[src/rtl/weight_load_sequencer.sv]
// Streams one layer's weight image onto the shared PE weight write bus, assigning
// consecutive addresses from BASE_ADDR and flagging load_ok once every word has landed.
module weight_load_sequencer #(
    parameter logic [31:0] BASE_ADDR = 32'd23,
    parameter int unsigned NUM_WORDS = 226,
    parameter int unsigned WR_GAP    = 0,
    parameter int unsigned DATA_W    = 16
) (
    input  logic              clk,
    input  logic              rst_n,
    input  logic              start,
    input  logic              abort,
    input  logic [DATA_W-1:0] s_data,
    input  logic              s_valid,
    output logic              s_ready,
    output logic [DATA_W-1:0] weight_wr_data,
    output logic [31:0]       weight_wr_addr,
    output logic              weight_wr_en,
    output logic              busy,
    output logic              done,
    output logic              load_ok,
    output logic [31:0]       word_cnt
);

    localparam int unsigned       GAP_W    = (WR_GAP < 2) ? 1 : $clog2(WR_GAP);
    localparam logic [GAP_W-1:0]  GAP_LAST = GAP_W'((WR_GAP == 0) ? 0 : WR_GAP - 1);
    localparam logic [31:0]       LAST_IDX = 32'(NUM_WORDS - 1);

    typedef enum logic [1:0] {
        S_IDLE,
        S_LOAD,
        S_GAP,
        S_DONE
    } state_t;

    state_t             r_state;
    state_t             w_state_nxt;

    logic [GAP_W-1:0]   r_gap_cnt;
    logic [GAP_W-1:0]   w_gap_cnt_nxt;
    logic [31:0]        r_word_cnt;
    logic               r_load_ok;
    logic               r_done;

    logic [DATA_W-1:0]  r_wr_data_p1;
    logic [31:0]        r_wr_addr_p1;
    logic               r_wr_en_p1;

    logic               w_s_ready;
    logic               w_hs;
    logic               w_start_acc;
    logic               w_done_nxt;
    logic               w_load_ok_nxt;

    always_ff @(posedge clk or negedge rst_n) begin
        if (!rst_n) begin
            r_state <= S_IDLE;
        end else begin
            r_state <= w_state_nxt;
        end
    end

    always_comb begin
        w_state_nxt   = r_state;
        w_gap_cnt_nxt = r_gap_cnt;
        w_s_ready     = 1'b0;
        w_hs          = 1'b0;
        w_start_acc   = 1'b0;
        w_done_nxt    = 1'b0;
        w_load_ok_nxt = r_load_ok;

        case (r_state)
            S_IDLE: begin
                if (start && !abort) begin
                    w_state_nxt   = S_LOAD;
                    w_start_acc   = 1'b1;
                    w_load_ok_nxt = 1'b0;
                end
            end
            S_LOAD: begin
                w_s_ready = !abort;
                w_hs      = s_valid && !abort;
                if (w_hs) begin
                    if (r_word_cnt == LAST_IDX) begin
                        w_state_nxt = S_DONE;
                    end else if (WR_GAP > 0) begin
                        w_state_nxt   = S_GAP;
                        w_gap_cnt_nxt = '0;
                    end
                end
            end
            S_GAP: begin
                if (r_gap_cnt == GAP_LAST) begin
                    w_state_nxt = S_LOAD;
                end else begin
                    w_gap_cnt_nxt = r_gap_cnt + 1'b1;
                end
            end
            S_DONE: begin
                w_state_nxt   = S_IDLE;
                w_done_nxt    = 1'b1;
                w_load_ok_nxt = 1'b1;
            end
            default: begin
                w_state_nxt = S_IDLE;
            end
        endcase

        // abort overrides every transition, including the DONE -> IDLE completion
        if (abort) begin
            w_state_nxt   = S_IDLE;
            w_done_nxt    = 1'b0;
            w_load_ok_nxt = 1'b0;
        end
    end

    always_ff @(posedge clk or negedge rst_n) begin
        if (!rst_n) begin
            r_gap_cnt  <= '0;
            r_word_cnt <= '0;
            r_load_ok  <= 1'b0;
            r_done     <= 1'b0;
        end else begin
            r_gap_cnt <= w_gap_cnt_nxt;
            r_load_ok <= w_load_ok_nxt;
            r_done    <= w_done_nxt;
            if (w_start_acc) begin
                r_word_cnt <= '0;
            end else if (w_hs) begin
                r_word_cnt <= r_word_cnt + 32'd1;
            end
        end
    end

    // write-bus stage: one cycle after the accepting handshake
    always_ff @(posedge clk or negedge rst_n) begin
        if (!rst_n) begin
            r_wr_data_p1 <= '0;
            r_wr_addr_p1 <= '0;
            r_wr_en_p1   <= 1'b0;
        end else begin
            r_wr_en_p1 <= w_hs;
            if (w_hs) begin
                r_wr_data_p1 <= s_data;
                r_wr_addr_p1 <= BASE_ADDR + r_word_cnt;
            end
        end
    end

    assign s_ready        = w_s_ready;
    assign weight_wr_data = r_wr_data_p1;
    assign weight_wr_addr = r_wr_addr_p1;
    assign weight_wr_en   = r_wr_en_p1;
    assign busy           = (r_state != S_IDLE);
    assign done           = r_done;
    assign load_ok        = r_load_ok;
    assign word_cnt       = r_word_cnt;

endmodule

[config.mk]
export PLATFORM = ihp-sg13g2
export DESIGN_NAME = weight_load_sequencer
export DESIGN_NICKNAME = d
export VERILOG_FILES = /design/src/rtl/weight_load_sequencer.sv
export SDC_FILE = /design/constraint.sdc
export NUM_CORES = 1
export LEC_CHECK = 0
export BUFFER_PORTS_ARGS = -buffer_cell sg13g2_buf_2
export CORE_MARGIN = 20
export CORE_UTILIZATION = 40
export CTS_BUF_LIST = sg13g2_buf_4 sg13g2_buf_8 sg13g2_buf_16
export CTS_CLUSTER_DIAMETER = 80
export DETAILED_ROUTE_END_ITERATION = 10
export GPL_ROUTABILITY_DRIVEN = 0
export PLACE_DENSITY = 0.64
export SYNTH_ARGS = -nofsm -noshare
export SYNTH_HDL_FRONTEND = slang
export SYNTH_SLANG_ARGS = --single-unit
[constraint.sdc]
create_clock -name clk -period 2.4 [get_ports clk]
set_input_delay 0.24 -clock clk [delete_from_list [all_inputs] [get_ports clk]]
set_output_delay 0.24 -clock clk [all_outputs]
set_load 0.1 [all_outputs]
==> impl_results.md, run 1 <==
* Status: finished, violations left
* Violated checks: max-fanout violations
* Switch Pwr at 0.915 mW
* Worst setup EP type: register
* Number of hold violations in the final report at 0
* Routed via count divided by cell count at 5.95
* Io pins at 106
* Core footprint at 0.0191 mm2
* Sequential power share at 0.507
* Proportion of power drawn by combinational gates at 0.133
* Leakage component of the power at 655 nW
* Cell row count at 36
* VDD IR max at 0.00552 V
* Max_cap viols at 0
* Gate count of the mapped netlist at 445
* Sum of routed wire length over all layers at 16000 um
* Synth cell count leaders: dfrbpq_1 (85), nand2_1 (48), xor2_1 (41)
* Setup repair after global routing missed its margin: no
* Initial detailed-routing violation count at 138
* Part of the total power dissipated in the clock network at 0.359
* Slew Limit Fails at 0
* First-pass iteration count of the detailed router at 4
* Post-route minimum period at 1.87 ns
* Num CTS Buffers at 17
* Most Frequent Cell on Critical Path: buf_1
* Cells traversed along the worst timing path: nand4_1 > nor4_1 > buf_1 > buf_1 > buf_1 > nand2_1 > or4_1 > nand3_1
* Crit. Startpoint: word_cnt[6]
* Data arrival, critical path at 2.04 ns
* Slew HR at 0.853
* Main synth FF type: dfrbpq_1
* Number of global-route vias before repair at 3708
* Average size of a mapped cell at 17.9 um2
* Via total after detailed routing at 3450
* Number of antenna violations at the first check in global routing at 0
* Category of the worst setup path launch point: register
* Synth top area share at 0.524
* Area growth from synthesis to layout at 20.1%
* Cell family with the largest share of critical-path delay: simple AND/OR/NAND/NOR gates
* Yosys top cell by area: dfrbpq_1
* Count of cells resized by post-cts repair at 0
* Post-route cell area at 0.00954 mm2
* Buffering stage count on the worst path with inverters included at 3
* Final setup violation count at 0
* Critical Path Max Stage Delay at 0.33 ns
* Path length in cells of the critical path at 8
* Worst hold start: abort
* Ant. Diodes at 0
* Class of the most critical setup path: reg2reg
* Post-detailed-route count of antenna-violating nets at 0
* Netlist cell types at 31
* Drc violations at 0
* Initial core utilization at 0.415
* Die outline area at 0.0327 mm2
* Clk Latency, worst-skew pair at 0.29 ns
* Synthesized netlist net count at 466
* Most frequent cell after synthesis: dfrbpq_1
* Hold crit path type: in2reg
* Post-DP Area at 0.00873 mm2
* Number of clock sinks at 85
* Hold Path Stages at 2
* Pre-CTS WS at 0.529 ns
* Ratio of cells with drive above 1 in the final layout at 0.219
* Number of max-fanout violations in the final report at 1
* H-Tree Depth at 4
* Global-route wire length before repair at 25000 um
* Fill count at 1097
* Hold WS at 0.110 ns
* CTS Root Cell: buf_8
* Largest net degree at the start of global routing at 17
* Die extent in x at 181 um
* Number of buffers inserted by port buffering at 105
* Worst setup margin at 0.534 ns
* Cell area after technology mapping at 0.00794 mm2
* Top area cells in the synthesized netlist: dfrbpq_1 (52%), xor2_1 (7.5%), nand2_1 (4.4%), o21ai_1 (4.3%), mux2_1 (3.7%)
* Final cycle utilization of the critical path at 0.778
* Placed wire-length estimate at 12700 um
* CTS Buffer Depth at 2
* Average routed wire per standard cell at 27.6 um
* Worst Path Required at 2.57 ns
* Sum Neg Setup Slack at 0 ns
* GRT overflow at 0
* Tap Count at 0
* Net count reported at finish at 592
* Number of post-CTS setup repair buffers at 0
* R2R depth at 8
* Internal power summed over all cells at 3.16 mW
* Die extent in y at 181 um
* Synth Warn # at 1
* Share of the yosys chip area belonging to registers at 0.524
* Number of buffers inserted by hold repair at cts at 0
* Maximum clock rate at 536 MHz
* Startpoint of the most critical register-to-register path: word_cnt[6]
* Final clock skew at 0.00778 ns
* Fraction of power spent switching nets at 0.224
* Max FO, Critical Path at 8
* FF+latch count, synth at 85
* Total power consumption of the routed design at 4.08 mW
* GR Util All Layers at 0.0666
* Total power density per cell area at 427 mW/mm2
* Critical-path top delay cell: nand4_1
* TritonCTS clock tree: built
* Clock-pin slew reported for the worst setup and hold paths after clock tree synthesis at 0.03 ns
* Least-Margin Pin Slew at 0.369 ns
[flip-flops by register name, summed over array words and instances (netlist names)]
signal          cells
r_state             2
weight_wr_addr     32
weight_wr_data     16
done                1
weight_wr_en        1
load_ok             1
word_cnt           32
[routing by layer]
layer	up-vias	track usage	wire (um)
Metal2	1576	0.155	8000
Metal4	0	0	177
Metal3	34	0.115	7840
Metal5	-	0	0
Metal1	1840	-	-
[power groups by stage]
stage                     Sequential, mW  Clock (mW)  Combinational (mW)
final                               2.07        1.46               0.543
after global routing                2.07        1.54               0.568
after CTS                           2.07        1.49               0.549
after detailed placement            2.08           0               0.545
after global placement              2.08           0               0.546
after floorplan                     2.40           0               0.109
[cell families after synthesis]
logic type	after synthesis	share of synthesized area
AND/OR/NAND/NOR	191	0.219
flip-flops	85	0.524
XOR/XNOR	53	0.0968
buffers and inverters	52	0.0683
AO/OA/AOI/OAI	48	0.0555
multiplexers	16	0.0365
[area by class of cell]
type | instances | area (um2) | area share
inverter | 8 | 43.5 | 0.00456
timing repair buffer | 151 | 1290 | 0.135
sequential | 85 | 4160 | 0.436
clock inverter | 11 | 59.9 | 0.00628
clock buffer | 17 | 749 | 0.0785
multi-input combinational | 308 | 3240 | 0.339
[through the flow]
stage,std cells,util
6_report,580,0.498
5_1_grt,580,0.498
4_1_cts,580,0.498
3_5_place_dp,552,0.456
3_3_place_gp,552,0.456
2_1_floorplan,445,-
[layout by cell type (no fill, tap or decap), types with 4 or more instances in the layout]
cell type	count
buf_2	105
dfrbpq_1	85
nand2_1	48
buf_1	46
xor2_1	41
nor2_1	38
o21ai_1	38
nand3_1	28
nand4_1	23
inv_1	19
mux2_1	16
buf_16	16
xnor2_1	12
nor4_1	11
and2_1	10
a21oi_1	8
or2_1	4
nor3_1	4
nor2b_1	4
nand2b_1	4
[final timing paths]
| kind | to | slack, ns |
|---|---|---|
| max in group asynchronous | weight_wr_addr[3] | 1.51 |
| worst max register to register | weight_wr_addr[31] | 0.53 |
| worst min register to register | weight_wr_addr[21] | 0.28 |
| min in group asynchronous | weight_wr_addr[12] | 0.20 |
| worst max-delay path | weight_wr_addr[31] | 0.53 |
| worst min-delay path | done | 0.11 |
Power figures use the tool's default switching activity.
==> run 2, diff against run 1 <==
--- a/config.mk
+++ b/config.mk
@@ -5,6 +5,7 @@
 export SDC_FILE = /design/constraint.sdc
 export NUM_CORES = 1
 export LEC_CHECK = 0
+export ABC_AREA = 1
 export BUFFER_PORTS_ARGS = -buffer_cell sg13g2_buf_2
 export CORE_MARGIN = 20
 export CORE_UTILIZATION = 40
@@ -12,7 +13,7 @@
 export CTS_CLUSTER_DIAMETER = 80
 export DETAILED_ROUTE_END_ITERATION = 10
 export GPL_ROUTABILITY_DRIVEN = 0
-export PLACE_DENSITY = 0.64
+export PLACE_DENSITY = 0.67
 export SYNTH_ARGS = -nofsm -noshare
 export SYNTH_HDL_FRONTEND = slang
 export SYNTH_SLANG_ARGS = --single-unit
==> constraint.sdc (replaced) <==
create_clock -name clk -period 1.69 [get_ports clk]
set_input_delay 0.169 -clock clk [delete_from_list [all_inputs] [get_ports clk]]
set_output_delay 0.169 -clock clk [all_outputs]
set_load 0.1 [all_outputs]
==> run 2 against run 1 <==
  * The run still ends with max-fanout violations unresolved
  * Count of clock-buffer cells in the layout is the same
  * Critical path depth rose by 1
  * Sequential power up 44%
  * Largest cell class unchanged
  * Critical path type unchanged
==> impl_results.md, run 2 <==
* Count of cells resized by post-cts repair at 0
* Cell area after technology mapping at 0.00823 mm2
* Number of hold violations in the final report at 0
* Synth cell count leaders: nand2_1 (94), dfrbpq_1 (85), inv_1 (67)
* Slew HR at 0.865
* Initial core utilization at 0.411
* Final cycle utilization of the critical path at 0.883
* First-pass iteration count of the detailed router at 4
* Capture point of the worst reg-to-reg path: word_cnt[30]
* Worst setup EP type: register
* Cell row count at 37
* Leakage component of the power at 672 nW
* Setup repair after global routing missed its margin: no
* Final setup violation count at 0
* Number of global-route vias before repair at 4387
* Sum Neg Setup Slack at 0 ns
* GRT overflow at 0
* TritonCTS clock tree: built
* Top area cells in the synthesized netlist: dfrbpq_1 (51%), nand2_1 (8.3%), nand3_1 (5.6%), inv_1 (4.4%), nor2_1 (4.1%)
* Synth top area share at 0.506
* Pre-CTS WS at 0.171 ns
* Most frequent cell after synthesis: nand2_1
* Die outline area at 0.0336 mm2
* Area growth from synthesis to layout at 22.0%
* Class of the most critical setup path: reg2reg
* Total power consumption of the routed design at 6.00 mW
* Core footprint at 0.0200 mm2
* CTS Root Cell: buf_8
* Initial detailed-routing violation count at 262
* R2R depth at 9
* Hold WS at 0.0645 ns
* Ratio of cells with drive above 1 in the final layout at 0.225
* Die extent in x at 183 um
* Final clock skew at 0.0116 ns
* Largest net degree at the start of global routing at 17
* Drc violations at 0
* Worst Path Required at 1.85 ns
* Worst reg2reg setup slack at 0.20 ns
* Average routed wire per standard cell at 27.7 um
* Gate count of the mapped netlist at 547
* Yosys top cell by area: dfrbpq_1
* Status: finished, violations left
* Total power density per cell area at 598 mW/mm2
* Global-route wire length before repair at 29800 um
* Max_cap viols at 0
* Netlist cell types at 28
* CTS Buffer Depth at 2
* Maximum clock rate at 670 MHz
* Clock-pin slew reported for the worst setup and hold paths after clock tree synthesis at 0.03 ns
* Least-Margin Pin Slew at 0.339 ns
* Worst setup margin at 0.198 ns
* Hold Path Stages at 2
* Worst hold start: s_data[4]
* Main synth FF type: dfrbpq_1
* Synthesized netlist net count at 568
* FF+latch count, synth at 85
* Num CTS Buffers at 17
* Share of the yosys chip area belonging to registers at 0.506
* Max FO, Critical Path at 6
* Post-route minimum period at 1.49 ns
* Synth Warn # at 1
* Number of antenna violations at the first check in global routing at 0
* Number of buffers inserted by port buffering at 105
* Post-detailed-route count of antenna-violating nets at 0
* Routed via count divided by cell count at 6.11
* H-Tree Depth at 4
* Slew Limit Fails at 0
* Via total after detailed routing at 4266
* Io pins at 106
* Violated checks: max-fanout violations
* Number of max-fanout violations in the final report at 1
* Clk Latency, worst-skew pair at 0.30 ns
* Ant. Diodes at 0
* Fill count at 1205
* Number of clock sinks at 85
* Startpoint of the most critical register-to-register path: word_cnt[0]
* Hold crit path type: in2reg
* Die extent in y at 183 um
* VDD IR max at 0.0139 V
* Post-route cell area at 0.0100 mm2
* Number of buffers inserted by hold repair at cts at 0
* Post-DP Area at 0.00922 mm2
* Number of post-CTS setup repair buffers at 0
* Tap Count at 0
* Sum of routed wire length over all layers at 19300 um
* Commonest cells after routing, fill and taps aside: buf_2 (107), nand2_1 (94), dfrbpq_1 (85)
* Min-Delay Endpoint: weight_wr_data[4]
* Most common cell after layout, fill and taps aside: buf_2
* Placed wire-length estimate at 15600 um
* GR Util All Layers at 0.0783
* Data arrival, critical path at 1.65 ns
* Category of the worst setup path launch point: register
* Average size of a mapped cell at 15.0 um2
* Net count reported at finish at 710
run 2: cell count changes after synthesis, sizes merged, moves of 19 or more:
| cell | before | now |
|---|---|---|
| inv | 8 | 70 |
| buf | 44 | 22 |
| xor2 | 41 | 0 |
| nand3 | 28 | 51 |
| a21oi | 8 | 27 |
| nor3 | 5 | 41 |
| nand2 | 48 | 106 |
run 2: worst max-delay path by stage:
stage / from / end / slack (ns)
after floorplan: r_state[0] / word_cnt[29] / 0.09
after global placement: abort / word_cnt[2] / 0.27
after detailed placement: abort / word_cnt[2] / 0.17
final: word_cnt[0] / word_cnt[30] / 0.20
after global routing: r_state[0] / word_cnt[29] / 0.06
after CTS: word_cnt[0] / word_cnt[30] / 0.23
run 2: kinds of logic (layout without fill, tap and decap cells):
family,count (synthesis),count (layout),share of synthesized area
xor+xnor,5,5,0.00882
simple gates,289,289,0.304
flops,85,85,0.506
mux,16,16,0.0353
buf+inv,92,243,0.0772
compound gates,60,60,0.0688
run 2: critical path, stage by stage (launching register included):
cell	delay, ns
dfrbpq_1	0.24
nand2_2	0.11
nor2_2	0.13
nand3_1	0.21
nor2_2	0.17
nand3_1	0.09
buf_1	0.16
inv_2	0.09
a21oi_1	0.08
nor3_1	0.09
run 2: power by group:
group          internal, mW  switching (mW)  total, mW
Sequential             2.93          0.0620       2.99
Clock                  1.43           0.643       2.08
Combinational         0.190           0.744      0.934
run 2: through the flow:
step | instances | utilization
final | 698 | 0.502
after global routing | 698 | 0.502
after CTS | 698 | 0.502
after detailed placement | 670 | 0.461
after global placement | 670 | 0.461
after floorplan | 547 | -
run 2: area by class of cell:
class / instances / area [um2] / area share
multi-input cells: 370 / 3430 / 0.342
repair buffers: 145 / 1250 / 0.124
inverters: 70 / 386 / 0.0385
flip-flops and latches: 85 / 4160 / 0.415
clock inverters: 11 / 59.9 / 0.00597
clock buffers: 17 / 749 / 0.0747
run 2: routing by layer:
metal | global-route usage | wire length [um]
Metal5 | 0 | 96
Metal2 | 0.186 | 9300
Metal3 | 0.133 | 9210
Metal4 | 0.000403 | 731
